--- src/rtl/rvfi_trace_pkg.sv ---
// +------------------------------------------------------------------+
// | rvfi_trace_pkg : shared types for the RVFI retirement trace path |
// | Rev 1.0                                                          |
// +------------------------------------------------------------------+
`default_nettype none

package rvfi_trace_pkg;

  localparam int unsigned ORDER_W    = 32;
  localparam int unsigned MODE_W     = 2;
  localparam int unsigned TRACE_XLEN = 32;

  typedef struct packed {
    logic [ORDER_W-1:0]    order;
    logic [TRACE_XLEN-1:0] pc;
    logic [TRACE_XLEN-1:0] next_pc;
    logic [31:0]           insn;
    logic [4:0]            rd_addr;
    logic [TRACE_XLEN-1:0] rd_wdata;
    logic [MODE_W-1:0]     mode;
`ifdef RVFI_TRACE_MEM_EN
    logic [TRACE_XLEN-1:0] mem_addr;
    logic [TRACE_XLEN-1:0] mem_rdata;
    logic [TRACE_XLEN-1:0] mem_wdata;
`endif
  } trace_entry_t;

  // x0 is hard-wired to zero, so whatever the core reports for it is meaningless
  function automatic logic [TRACE_XLEN-1:0] mask_rd_wdata(input logic [4:0]            rd,
                                                         input logic [TRACE_XLEN-1:0] wd);
    return (rd == 5'd0) ? '0 : wd;
  endfunction

endpackage

`default_nettype wire

--- src/rtl/rvfi_trace_buffer_fifo.sv ---
// +------------------------------------------------------------------+
// | trace_fifo : generic first-word-fall-through FIFO                |
// | Rev 1.0                                                          |
// +------------------------------------------------------------------+
`default_nettype none

module trace_fifo #(
  parameter int unsigned DEPTH = 16,
  parameter int unsigned WIDTH = 8
) (
  input  logic                     clk_i,
  input  logic                     rst_ni,
  input  logic                     push_i,
  input  logic                     pop_i,
  input  logic [WIDTH-1:0]         wdata_i,
  output logic [WIDTH-1:0]         rdata_o,
  output logic                     full_o,
  output logic                     empty_o,
  output logic [$clog2(DEPTH):0]   level_o
);

  localparam int unsigned AW = $clog2(DEPTH);
  localparam int unsigned PW = AW + 1;

  logic [WIDTH-1:0] mem_q [DEPTH];
  logic [PW-1:0]    wr_ptr_q, wr_ptr_d;
  logic [PW-1:0]    rd_ptr_q, rd_ptr_d;
  logic             w_push, w_pop;

  // Extra pointer MSB distinguishes full from empty when the low bits match
  assign empty_o = (wr_ptr_q == rd_ptr_q);
  assign full_o  = (wr_ptr_q[AW] != rd_ptr_q[AW]) && (wr_ptr_q[AW-1:0] == rd_ptr_q[AW-1:0]);
  assign w_pop   = pop_i && !empty_o;
  assign w_push  = push_i && (!full_o || w_pop);

  assign wr_ptr_d = wr_ptr_q + PW'(w_push);
  assign rd_ptr_d = rd_ptr_q + PW'(w_pop);

  always_ff @(posedge clk_i or negedge rst_ni) begin
    if (!rst_ni) begin
      wr_ptr_q <= '0;
      rd_ptr_q <= '0;
    end else begin
      wr_ptr_q <= wr_ptr_d;
      rd_ptr_q <= rd_ptr_d;
    end
  end

  always_ff @(posedge clk_i) begin
    if (w_push) begin
      mem_q[wr_ptr_q[AW-1:0]] <= wdata_i;
    end
  end

  assign rdata_o = mem_q[rd_ptr_q[AW-1:0]];
  assign level_o = wr_ptr_q - rd_ptr_q;

endmodule

`default_nettype wire

--- src/rtl/rvfi_trace_buffer.sv ---
// +------------------------------------------------------------------+
// | rvfi_trace_buffer : order-stamped RVFI retirement FIFO with drop |
// | accounting. Optional macro RVFI_TRACE_MEM_EN adds memory fields. |
// | XLEN must equal rvfi_trace_pkg::TRACE_XLEN.       Rev 1.0        |
// +------------------------------------------------------------------+
`default_nettype none

module rvfi_trace_buffer
  import rvfi_trace_pkg::*;
#(
  parameter int unsigned DEPTH  = 16,
  parameter int unsigned XLEN   = TRACE_XLEN,
  parameter int unsigned DROP_W = 16
) (
  input  logic                   clk_i,
  input  logic                   rst_ni,
  input  logic                   rvfi_valid_i,
  input  logic [XLEN-1:0]        rvfi_pc_rdata_i,
  input  logic [XLEN-1:0]        rvfi_pc_wdata_i,
  input  logic [31:0]            rvfi_insn_i,
  input  logic [4:0]             rvfi_rd_addr_i,
  input  logic [XLEN-1:0]        rvfi_rd_wdata_i,
  input  logic [MODE_W-1:0]      rvfi_mode_i,
`ifdef RVFI_TRACE_MEM_EN
  input  logic [XLEN-1:0]        rvfi_mem_addr_i,
  input  logic [XLEN-1:0]        rvfi_mem_rdata_i,
  input  logic [XLEN-1:0]        rvfi_mem_wdata_i,
  output logic [XLEN-1:0]        trace_mem_addr_o,
  output logic [XLEN-1:0]        trace_mem_rdata_o,
  output logic [XLEN-1:0]        trace_mem_wdata_o,
`endif
  output logic                   trace_valid_o,
  input  logic                   trace_ready_i,
  output logic [ORDER_W-1:0]     trace_order_o,
  output logic [XLEN-1:0]        trace_pc_o,
  output logic [XLEN-1:0]        trace_next_pc_o,
  output logic [31:0]            trace_insn_o,
  output logic [4:0]             trace_rd_addr_o,
  output logic [XLEN-1:0]        trace_rd_wdata_o,
  output logic [MODE_W-1:0]      trace_mode_o,
  output logic [$clog2(DEPTH):0] level_o,
  output logic                   overflow_o,
  output logic [DROP_W-1:0]      drop_count_o,
  input  logic                   clear_status_i
);

  logic [ORDER_W-1:0] order_q, order_d;
  logic               overflow_q, overflow_d;
  logic [DROP_W-1:0]  drop_count_q, drop_count_d;

  logic               w_full, w_empty, w_push, w_pop, w_drop;
  trace_entry_t       w_wr_entry, w_head, w_out;

  assign w_pop  = !w_empty && trace_ready_i;
  assign w_push = rvfi_valid_i && (!w_full || w_pop);
  assign w_drop = rvfi_valid_i && w_full && !w_pop;

  always_comb begin
    w_wr_entry          = '0;
    w_wr_entry.order    = order_q;
    w_wr_entry.pc       = rvfi_pc_rdata_i;
    w_wr_entry.next_pc  = rvfi_pc_wdata_i;
    w_wr_entry.insn     = rvfi_insn_i;
    w_wr_entry.rd_addr  = rvfi_rd_addr_i;
    w_wr_entry.rd_wdata = mask_rd_wdata(rvfi_rd_addr_i, rvfi_rd_wdata_i);
    w_wr_entry.mode     = rvfi_mode_i;
`ifdef RVFI_TRACE_MEM_EN
    w_wr_entry.mem_addr  = rvfi_mem_addr_i;
    w_wr_entry.mem_rdata = rvfi_mem_rdata_i;
    w_wr_entry.mem_wdata = rvfi_mem_wdata_i;
`endif
  end

  trace_fifo #(
    .DEPTH (DEPTH),
    .WIDTH ($bits(trace_entry_t))
  ) u_fifo (
    .clk_i   (clk_i),
    .rst_ni  (rst_ni),
    .push_i  (w_push),
    .pop_i   (w_pop),
    .wdata_i (w_wr_entry),
    .rdata_o (w_head),
    .full_o  (w_full),
    .empty_o (w_empty),
    .level_o (level_o)
  );

  // Order advances on every retirement, stored or not, so sink-side gaps expose drops
  always_comb begin
    order_d      = order_q + ORDER_W'(rvfi_valid_i);
    overflow_d   = overflow_q;
    drop_count_d = drop_count_q;
    if (clear_status_i) begin
      overflow_d   = 1'b0;
      drop_count_d = '0;
    end else if (w_drop) begin
      overflow_d = 1'b1;
      if (drop_count_q != {DROP_W{1'b1}}) begin
        drop_count_d = drop_count_q + DROP_W'(1);
      end
    end
  end

  always_ff @(posedge clk_i or negedge rst_ni) begin
    if (!rst_ni) begin
      order_q      <= '0;
      overflow_q   <= 1'b0;
      drop_count_q <= '0;
    end else begin
      order_q      <= order_d;
      overflow_q   <= overflow_d;
      drop_count_q <= drop_count_d;
    end
  end

  // Storage is not reset; masking on empty keeps idle outputs at zero
  assign w_out = w_empty ? '0 : w_head;

  assign trace_valid_o    = !w_empty;
  assign trace_order_o    = w_out.order;
  assign trace_pc_o       = w_out.pc;
  assign trace_next_pc_o  = w_out.next_pc;
  assign trace_insn_o     = w_out.insn;
  assign trace_rd_addr_o  = w_out.rd_addr;
  assign trace_rd_wdata_o = w_out.rd_wdata;
  assign trace_mode_o     = w_out.mode;
`ifdef RVFI_TRACE_MEM_EN
  assign trace_mem_addr_o  = w_out.mem_addr;
  assign trace_mem_rdata_o = w_out.mem_rdata;
  assign trace_mem_wdata_o = w_out.mem_wdata;
`endif
  assign overflow_o   = overflow_q;
  assign drop_count_o = drop_count_q;

endmodule

`default_nettype wire

--- config.mk ---
export PLATFORM = asap7
export DESIGN_NAME = rvfi_trace_buffer
export DESIGN_NICKNAME = d
export VERILOG_FILES = /design/src/rtl/rvfi_trace_pkg.sv /design/src/rtl/rvfi_trace_buffer_fifo.sv /design/src/rtl/rvfi_trace_buffer.sv
export SDC_FILE = /design/constraint.sdc
export NUM_CORES = 2
export LEC_CHECK = 0
export ABC_AREA = 1
export CAP_MARGIN = 20
export CORE_ASPECT_RATIO = 0.8
export CORE_UTILIZATION = 30
export CORNER = TC
export DETAILED_ROUTE_END_ITERATION = 6
export DONT_BUFFER_PORTS = 1
export SYNTH_ARGS = -nofsm -noshare
export SYNTH_HDL_FRONTEND = slang
export SYNTH_SLANG_ARGS = --single-unit
--- constraint.sdc ---
# times in ps, capacitances in fF
create_clock -name clk_i -period 420 [get_ports clk_i]
set_input_delay 21 -clock clk_i [delete_from_list [all_inputs] [get_ports clk_i]]
set_output_delay 21 -clock clk_i [all_outputs]
set_load 3 [all_outputs]
--- asap7_excerpts/config.mk ---
# Some lines of asap7/config.mk
# A value set with ?= is a default, which the design's own settings replace.
export DONT_USE_CELLS          = *x1p*_ASAP7* *xp*_ASAP7*
export DONT_USE_CELLS          += SDF* ICG*
export IO_PLACER_H             ?= M4
export IO_PLACER_V             ?= M5
export PLACE_DENSITY ?= 0.60
export MIN_ROUTING_LAYER       ?= M2
export MIN_CLK_ROUTING_LAYER   ?= M4
export MAX_ROUTING_LAYER       ?= M7
--- asap7_excerpts/tech.lef ---
# Some lines of asap7/lef/asap7_tech_1x_201209.lef
LAYER M2
  TYPE ROUTING ;
  DIRECTION HORIZONTAL ;
  WIDTH 0.018 ;
  PITCH 0.045 0.036 ;
END M2
LAYER M3
  TYPE ROUTING ;
  DIRECTION VERTICAL ;
  PITCH 0.036 ;
  WIDTH 0.018 ;
END M3
LAYER M4
  TYPE ROUTING ;
  DIRECTION HORIZONTAL ;
  PITCH 0.048 ;
  WIDTH 0.024 ;
END M4
LAYER M5
  TYPE ROUTING ;
  DIRECTION VERTICAL ;
  PITCH 0.048 ;
  WIDTH 0.024 ;
END M5
LAYER M6
  TYPE ROUTING ;
  DIRECTION HORIZONTAL ;
  PITCH 0.064 ;
  WIDTH 0.032 ;
END M6
LAYER M7
  TYPE ROUTING ;
  DIRECTION VERTICAL ;
  PITCH 0.064 ;
  WIDTH 0.032 ;
  TYPE ROUTING ;
  DIRECTION VERTICAL ;
END M7
# Some lines of asap7/lef/asap7sc7p5t_28_R_1x_220121a.lef
SITE asap7sc7p5t
  CLASS CORE ;
  SIZE 0.054 BY 0.270 ;
END asap7sc7p5t
--- asap7_excerpts/setRC.tcl ---
# Some lines of asap7/setRC.tcl
# kohm/um and fF/um, for estimates until the routed wires are extracted.
set_layer_rc -layer M2 -resistance 4.62311E-02 -capacitance 1.84542E-01
set_layer_rc -layer M3 -resistance 3.63251E-02 -capacitance 1.53955E-01
set_layer_rc -layer M4 -resistance 2.03083E-02 -capacitance 1.89434E-01
set_layer_rc -layer M5 -resistance 1.93005E-02 -capacitance 1.71593E-01
set_layer_rc -layer M6 -resistance 1.18619E-02 -capacitance 1.76146E-01
set_layer_rc -layer M7 -resistance 1.25311E-02 -capacitance 1.47030E-01
set_wire_rc -signal -resistance 3.23151E-02 -capacitance 1.73323E-01
set_wire_rc -clock -resistance 5.13971E-02 -capacitance 1.44549E-01
--- asap7_excerpts/cells.lib ---
/* Excerpt of the cell library that the flow read, with its values unchanged. Cells: for some kinds
   of gate, the type with the most instances after synthesis. Some cells of the worst setup path
   after layout are included. Some of that path's arcs have their delay table, with only the index
   points near the path's slews and loads. Where several tables fit an arc's edges, the slowest sets
   its delay; tables that set no delay on this path are left out. All files have the units and
   conditions of the first. Everything else is left out. */
/* asap7/lib/NLDM/asap7sc7p5t_AO_RVT_TT_nldm_211120.lib.gz */
library (asap7sc7p5t_AO_RVT_TT_nldm_211120) {
  delay_model : table_lookup;
  capacitive_load_unit (1,ff);
  leakage_power_unit : "1pW";
  time_unit : "1ps";
  voltage_unit : "1V";
  nom_temperature : 25;
  nom_voltage : 0.7;
  operating_conditions (PVT_0P7V_25C) {
    process : 1;
    temperature : 25;
    voltage : 0.7;
  }
  lu_table_template (delay_template_7x7_x1) {
    variable_1 : input_net_transition;
    variable_2 : total_output_net_capacitance;
  }
  cell (AO21x1_ASAP7_75t_R) {
    area : 0.08748;
    pin (Y) {
      direction : output;
      function : "(A1 * A2) + (B)";
      max_capacitance : 46.08;
      timing () {
        related_pin : "A2";
        timing_sense : positive_unate;
        timing_type : combinational;
        cell_fall (delay_template_7x7_x1) {
          index_1 ("10, 20, 40, 80");
          index_2 ("0.72, 1.44");
          values ( \
            "20.3209, 23.341", \
            "23.3386, 26.3504", \
            "28.2761, 31.4172", \
            "35.1346, 38.3814" \
          );
        }
      }
      timing () {
        related_pin : "B";
        timing_sense : positive_unate;
        timing_type : combinational;
        when : "(!A1 * A2)";
        cell_fall (delay_template_7x7_x1) {
          index_1 ("10, 20");
          index_2 ("0.72, 1.44, 2.88");
          values ( \
            "22.0584, 25.1099, 30.3734", \
            "24.6174, 27.6486, 32.9208" \
          );
        }
      }
    }
    pin (A1) {
      direction : input;
      capacitance : 0.556025;
      rise_capacitance : 0.556025;
      fall_capacitance : 0.547479;
    }
    pin (A2) {
      direction : input;
      capacitance : 0.57002;
      rise_capacitance : 0.57002;
      fall_capacitance : 0.56961;
    }
    pin (B) {
      direction : input;
      capacitance : 0.570737;
      rise_capacitance : 0.56451;
      fall_capacitance : 0.570737;
    }
  }
  cell (AOI221x1_ASAP7_75t_R) {
    area : 0.20412;
    pin (Y) {
      direction : output;
      function : "(!A1 * !B1 * !C) + (!A1 * !B2 * !C) + (!A2 * !B1 * !C) + (!A2 * !B2 * !C)";
      max_capacitance : 46.08;
      timing () {
        related_pin : "B1";
        timing_sense : negative_unate;
        timing_type : combinational;
        when : "(A1 * !A2 * B2 * !C)";
        cell_rise (delay_template_7x7_x1) {
          index_1 ("10, 20");
          index_2 ("2.88, 5.76");
          values ( \
            "27.1468, 43.8217", \
            "29.6659, 46.4419" \
          );
        }
      }
    }
    pin (A1) {
      direction : input;
      capacitance : 0.882277;
      rise_capacitance : 0.86557;
      fall_capacitance : 0.882277;
    }
    pin (A2) {
      direction : input;
      capacitance : 0.835462;
      rise_capacitance : 0.826787;
      fall_capacitance : 0.835462;
    }
    pin (B1) {
      direction : input;
      capacitance : 0.88196;
      rise_capacitance : 0.869518;
      fall_capacitance : 0.88196;
    }
    pin (B2) {
      direction : input;
      capacitance : 0.841105;
      rise_capacitance : 0.8349;
      fall_capacitance : 0.841105;
    }
    pin (C) {
      direction : input;
      capacitance : 0.869254;
      rise_capacitance : 0.869254;
      fall_capacitance : 0.868518;
    }
  }
}
/* asap7/lib/NLDM/asap7sc7p5t_INVBUF_RVT_TT_nldm_220122.lib.gz */
library (asap7sc7p5t_INVBUF_RVT_TT_nldm_211120) {
  lu_table_template (delay_template_7x7_x1) {
    variable_1 : input_net_transition;
    variable_2 : total_output_net_capacitance;
  }
  cell (BUFx6f_ASAP7_75t_R) {
    area : 0.1458;
    pin (Y) {
      direction : output;
      function : "A";
      max_capacitance : 184.32;
      timing () {
        related_pin : "A";
        timing_sense : positive_unate;
        timing_type : combinational;
        cell_fall (delay_template_7x7_x1) {
          index_1 ("10, 20, 40, 80");
          index_2 ("11.52, 23.04, 46.08");
          values ( \
            "23.7036, 30.4251, 43.2495", \
            "27.2467, 33.9522, 46.7578", \
            "33.501, 40.2615, 53.0502", \
            "42.1747, 49.1103, 61.9839" \
          );
        }
      }
    }
    pin (A) {
      direction : input;
      capacitance : 1.20287;
      rise_capacitance : 1.20169;
      fall_capacitance : 1.20287;
    }
  }
}
/* asap7/lib/NLDM/asap7sc7p5t_OA_RVT_TT_nldm_211120.lib.gz */
library (asap7sc7p5t_OA_RVT_TT_nldm_211120) {
  cell (OAI21x1_ASAP7_75t_R) {
    area : 0.11664;
    leakage_power () {
      value : 140.085;
    }
    pin (Y) {
      direction : output;
      function : "(!A1 * !A2) + (!B)";
      max_capacitance : 46.08;
    }
    pin (A1) {
      direction : input;
      capacitance : 1.1124;
      rise_capacitance : 1.1124;
      fall_capacitance : 1.09705;
    }
    pin (A2) {
      direction : input;
      capacitance : 0.952497;
      rise_capacitance : 0.952497;
      fall_capacitance : 0.952422;
    }
    pin (B) {
      direction : input;
      capacitance : 1.25069;
      rise_capacitance : 1.24855;
      fall_capacitance : 1.25069;
    }
  }
}
/* asap7/lib/NLDM/asap7sc7p5t_SEQ_RVT_TT_nldm_220123.lib */
library (asap7sc7p5t_SEQ_RVT_TT_nldm_220123) {
  lu_table_template (delay_template_7x7) {
    variable_1 : input_net_transition;
    variable_2 : total_output_net_capacitance;
  }
  cell (DFFASRHQNx1_ASAP7_75t_R) {
    area : 0.37908;
    pin (QN) {
      direction : output;
      function : "IQN";
      max_capacitance : 46.08;
      timing () {
        related_pin : "CLK";
        timing_sense : non_unate;
        timing_type : rising_edge;
        cell_fall (delay_template_7x7) {
          index_1 ("5, 10, 20, 40");
          index_2 ("0.72, 1.44");
          values ( \
            "52.3163, 58.133", \
            "54.0278, 59.8579", \
            "57.3852, 63.2169", \
            "63.0432, 68.8819" \
          );
        }
      }
    }
    pin (CLK) {
      direction : input;
      capacitance : 0.462899;
      rise_capacitance : 0.462899;
      fall_capacitance : 0.461096;
    }
    pin (D) {
      direction : input;
      capacitance : 0.561679;
      rise_capacitance : 0.561679;
      fall_capacitance : 0.558755;
    }
    pin (RESETN) {
      direction : input;
      capacitance : 0.73979;
      rise_capacitance : 0.73979;
      fall_capacitance : 0.737324;
    }
    pin (SETN) {
      direction : input;
      capacitance : 1.07945;
      rise_capacitance : 1.07724;
      fall_capacitance : 1.07945;
    }
    ff (IQN,IQNN) {
      clear : "!SETN";
      clocked_on : "CLK";
      next_state : "!D";
      preset : "!RESETN";
    }
  }
  cell (DFFHQNx1_ASAP7_75t_R) {
    area : 0.2916;
    leakage_power () {
      value : 229.737;
    }
    pin (QN) {
      direction : output;
      function : "IQN";
      max_capacitance : 46.08;
    }
    pin (CLK) {
      direction : input;
      capacitance : 0.474736;
      rise_capacitance : 0.474467;
      fall_capacitance : 0.474736;
    }
    pin (D) {
      direction : input;
      capacitance : 0.558822;
      rise_capacitance : 0.558822;
      fall_capacitance : 0.555706;
    }
    ff (IQN,IQNN) {
      clocked_on : "CLK";
      next_state : "!D";
    }
  }
}
/* asap7/lib/NLDM/asap7sc7p5t_SIMPLE_RVT_TT_nldm_211120.lib.gz */
library (asap7sc7p5t_SIMPLE_RVT_TT_nldm_211120) {
  cell (NAND2x1_ASAP7_75t_R) {
    area : 0.08748;
    leakage_power () {
      value : 91.2355;
    }
    pin (Y) {
      direction : output;
      function : "(!A) + (!B)";
      max_capacitance : 46.08;
    }
    pin (A) {
      direction : input;
      capacitance : 0.990183;
      rise_capacitance : 0.990183;
      fall_capacitance : 0.953971;
    }
    pin (B) {
      direction : input;
      capacitance : 0.990331;
      rise_capacitance : 0.988843;
      fall_capacitance : 0.990331;
    }
  }
}
## Use of the excerpt's cells after synthesis

Cells by type:

| cell type | number | area of all instances (um^2) |
|---|---|---|
| OAI21x1 | 2910 | 339.422 |
| DFFHQNx1 | 2672 | 779.155 |
| NAND2x1 | 2672 | 233.747 |
| AO21x1 | 1659 | 145.129 |
| AOI221x1 | 142 | 28.985 |
| DFFASRHQNx1 | 59 | 22.366 |
| other types (23) | 8609 | 796.010 |
| total | 18723 | 2344.814 |

## Cell delays on the worst setup path of the routed design

With extracted wires. A load is pins plus wire; the timer also models wire resistance, so a delay can differ from the table's value at that load.

| start of the path | value |
|---|---|
| path type | register -> output |
| clock arrival at the launching flip-flop | 140.5 ps |

Arcs:

| cell type | timing arc | edge in and out | wire delay to the input (ps) | slew at the input (ps) | fanout | load capacitance (fF) | arc delay (ps) |
|---|---|---|---|---|---|---|---|
| DFFASRHQNx1 | CLK to QN | rise to fall | 0.0 | 15.9 | 1 | 1.30 | 60.7 |
| BUFx6f | A to Y | fall to fall | 0.1 | 26.3 | 5 | 12.61 | 28.7 |
| BUFx16f | A to Y | fall to fall | 2.2 | 21.9 | 6 | 22.35 | 26.7 |
| BUFx16f | A to Y | fall to fall | 5.9 | 27.4 | 69 | 75.02 | 28.4 |
| BUFx16f | A to Y | fall to fall | 95.9 | 301.1 | 7 | 6.61 | 69.3 |
| AO21x1 | A2 to Y | fall to fall | 1.3 | 20.2 | 1 | 0.75 | 23.5 |
| AO21x1 | B to Y | fall to fall | 0.1 | 10.2 | 1 | 0.79 | 22.4 |
| AO21x1 | A2 to Y | fall to fall | 0.1 | 12.2 | 1 | 1.04 | 22.3 |
| AOI221x1 | B1 to Y | fall to rise | 0.1 | 12.3 | 1 | 2.89 | 27.6 |
| BUFx6f | A to Y | rise to rise | 0.7 | 52.7 | 1 | 3.33 | 27.2 |

| end of the path | value |
|---|---|
| data arrival time | 584.0 ps |
| required time | 399.0 ps |
| setup slack | -185.0 ps |

==> impl_metrics.py <==
metrics = {
    "route": {
        "drt_pass1_iterations": 7,
        "vias": 175000,
        "drt_iter0_drc": 2652,
        "wl_per_cell_um": 3.46,
        "via_per_inst": 8.34,
        "wl_mm": 72.6,
        "drc_errors": 0,
        "antenna_left": 0,
    },
    "logic_synthesis": {
        "ys_seq_elements": 2731,
        "syn_area_um2": 2340,
        "netlist_top_cells_area": "DFFHQNx1 (33%), OAI21x1 (14%), NAND3x1 (14%), NAND2x1 (10%), OA21x2 (7.1%)",
        "synth_top_cell_by_area": "DFFHQNx1",
        "netlist_top_cells_count": "OAI21x1 (2910), DFFHQNx1 (2672), NAND2x1 (2672)",
        "ys_async_sr_fraction_pct": 2.16,
        "syn_inst": 18700,
        "yosys_warnings": 1,
        "yosysSeqAreaShare_pct": 34.2,
        "yosys.cell_count.top_type": "OAI21x1",
        "syn_area_per_cell_um2": 0.125,
        "yosys_most_used_dff": "DFFHQNx1",
        "synthDistinctLibCells": 29,
        "synth_top_area_share_pct": 33.2,
    },
    "cells_and_area": {
        "fillers": 34800,
        "final_area_um2": 2670,
        "finalNetCount": 20000,
        "regArea_um2": 802,
        "multi_input_comb_area_um2": 1290,
        "layout-drive-gt1-share_pct": 24.7,
        "area_delta_synth_final_pct": 13.7,
        "antenna_cells": 0,
    },
    "critical_path": {
        "r2r_cells": 12,
        "worstPathMaxFanout": 69,
        "critPathCapture": "trace_rd_wdata_o[22]",
        "startpoint_type": "register",
        "critPathArrivalTime_ps": 584,
        "cp.required_ps": 399,
        "startpoint": "u_fifo.rd_ptr_q[0]$_DFF_PN0_",
        "r2r_start": "u_fifo.rd_ptr_q[2]$_DFF_PN0_",
        "r2r_end": "u_fifo.mem_q[12][64]$_DFFE_PP_",
        "critPathCaptureType": "primary output",
        "r2r_setup_slack_ps": -33,
        "worstSetupPathType": "reg2out",
    },
    "power_and_ir_drop": {
        "leakage_nw": 2300,
        "combPwrFrac_pct": 59.1,
        "peakVddDrop_mv": 7.06,
        "p_sw_w": 0.0240,
        "power_frac_seq_pct": 27.5,
        "powerDensity_nw_per_um2": 21100,
        "internal_power_w": 0.0321,
        "clkPwrFrac_pct": 13.5,
        "swShare_pct": 42.8,
    },
    "clock_tree": {
        "cts.root.buffer_cell": "BUFx24",
        "cts_tree": "done",
        "path_clk_slew_ps": 16,
        "htreeDepth": 4,
        "cts_sinks": 2731,
        "cts-buffers-inserted": 161,
        "clockBufferDepth": 4,
        "clock_latency_ps": 141,
    },
    "global_route": {
        "grt_max_degree": 86,
        "track_usage_pct": 9.81,
        "grt_pass1_wl_mm": 98.2,
        "overflow": 0,
        "grt_pass1_vias": 148000,
    },
    "floorplanning": {
        "die_w_um": 101,
        "rows": 292,
        "initial_utilization_pct": 30.1,
        "core_area_um2": 7790,
        "die_area_um2": 8180,
        "ios": 330,
        "fp.dieH_um": 81.1,
    },
    "sta": {
        "hold_viol": 0,
        "fin_crit_ps": 605,
        "clock_skew_ps": 10.4,
        "rsz0062_at_grt": "true",
        "timing.slew.headroom_pct": 2.71,
        "worst_pin_slew_ps": 311,
        "fin_crit_sh_pct": 144,
        "slew_violations": 0,
        "finalSetupViolCount": 1398,
        "fin_ws_ps": -185,
        "fmax_mhz": 1650,
    },
    "placed_design": {
        "port_buffers": 0,
        "dp_slack_ps": -31.6,
        "place_congestion": 0.565,
        "place_area_um2": 2380,
        "dpl.hpwl_mm": 44.1,
    },
    "outcome": {
        "violations": "negative setup slack",
        "status": "finished, violations left",
    },
    "min_path": {
        "hp-class": "in2reg",
    },
    "flow_run": {
        "maxCapViolCount": 0,
    },
}
metal layers:
metal | GRT usage (%) | routed length (um)
M3 | 19.5 | 34300
M5 | 0.951 | 1080
M4 | 2.05 | 8270
M7 | 0.00668 | 5
M6 | 0.00151 | 22
M2 | 25.0 | 28900
per-stage QoR:
step	setup TNS (ps)	instances	total power [W]	util [%]	hold WS, ps
after CTS	-29894	20600	0.0542	33.2	0.134
after global routing	-62331	21000	0.0580	34.2	20.2
after detailed placement	-332	19000	0.0454	30.5	1.12
after floorplan	0	18800	0.0396	-	-0.163
final	-29535	21000	0.0562	34.2	28.5
after global placement	-283	19000	0.0453	30.5	1.12
cells by family (layout without fill, tap and decap cells):
| group | Yosys count | in the layout | synth area share, % |
|---|---|---|---|
| DFF | 2731 | 2731 | 34.2 |
| and+or+nand+nor | 4876 | 4876 | 24.5 |
| adders and majority gates | 2 | 2 | 0.0174 |
| buffers and inverters | 4582 | 5731 | 11.3 |
| other | 1 | 59 | 0.00187 |
| xor gates and xnor gates | 52 | 52 | 0.356 |
| AOI/OAI and AO/OA | 6479 | 6479 | 29.7 |
state kept, by name, summed over array words and instances (netlist names):
name	count
u_fifo.mem_q	2672
order_q	32
drop_count_o	16
u_fifo.rd_ptr_q	5
u_fifo.wr_ptr_q	5
overflow_o	1
timing repair:
item | 4_1_cts | 5_1_grt
pin swaps | 93 | 358
hold buffers | 1117 | 0
endpoints found under the hold margin | 2359 | 0
setup buffers | 98 | 263
endpoints found under the setup margin | 215 | 1867
cloned | 42 | 132
area by class of cell:
type,count,share of cell area [%]
inverter,2643,4.36
clock inverter,41,0.250
multi-input combinational,11400,48.4
tie,59,0.0968
clock buffer,244,3.13
sequential,2731,30.1
timing repair buffer,2803,12.6
tap,1025,1.12
power groups by stage:
stage | Combinational [W] | Clock, W | Sequential [W]
CTS | 0.0312 | 0.00758 | 0.0154
finish | 0.0332 | 0.00756 | 0.0154
global route | 0.0346 | 0.00782 | 0.0156
detailed placement | 0.0297 | 0 | 0.0157
global placement | 0.0296 | 0 | 0.0157
floorplan | 0.0240 | 0 | 0.0155
worst min-delay path by stage:
stage	startpoint	slack, ps	cells past startpoint	endpoint
after floorplan	rst_ni	-0.2	0	drop_count_o[0]$_DFFE_PN0P_
after global placement	rst_ni	1	0	drop_count_o[13]$_DFFE_PN0P_
after detailed placement	rst_ni	1	0	drop_count_o[13]$_DFFE_PN0P_
after CTS	rvfi_rd_addr_i[0]	0.1	8	u_fifo.mem_q[6][34]$_DFFE_PP_
after global routing	rvfi_rd_wdata_i[0]	20	10	u_fifo.mem_q[13][2]$_DFFE_PP_
final	rvfi_insn_i[28]	28	8	u_fifo.mem_q[3][67]$_DFFE_PP_
worst max-delay path, cell delays in order, from the launching register on:
cell         delay, ps
DFFASRHQNx1         61
BUFx6f              29
BUFx16f             27
BUFx16f             28
BUFx16f             69
AO21x1              24
AO21x1              22
AO21x1              22
AOI221x1            28
BUFx6f              27
cells in the final DEF, fill, tap and decap left out, types with 9 or more instances in the layout:
cell            n
NAND3x1      1954
AOI221x1      142
OA21x2       1634
INVx3          18
BUFx24        183
NAND2x1      2669
AND2x2         41
BUFx6f        564
BUFx10         67
INVx1        2633
BUFx4f         68
DFFHQNx1     2672
NOR2x1         42
BUFx2        1144
AOI21x1       133
DFFASRHQNx1    59
BUFx4          32
BUFx3         635
BUFx8          23
AO21x1       1656
NAND3x2        59
OR3x1          46
BUFx12f       285
INVx5           9
BUFx16f        45
TIEHIx1        59
NOR2x2         25
OAI21x1      2910
XOR2x2         46
AND3x1         17
(Power assumes the default switching activity.)
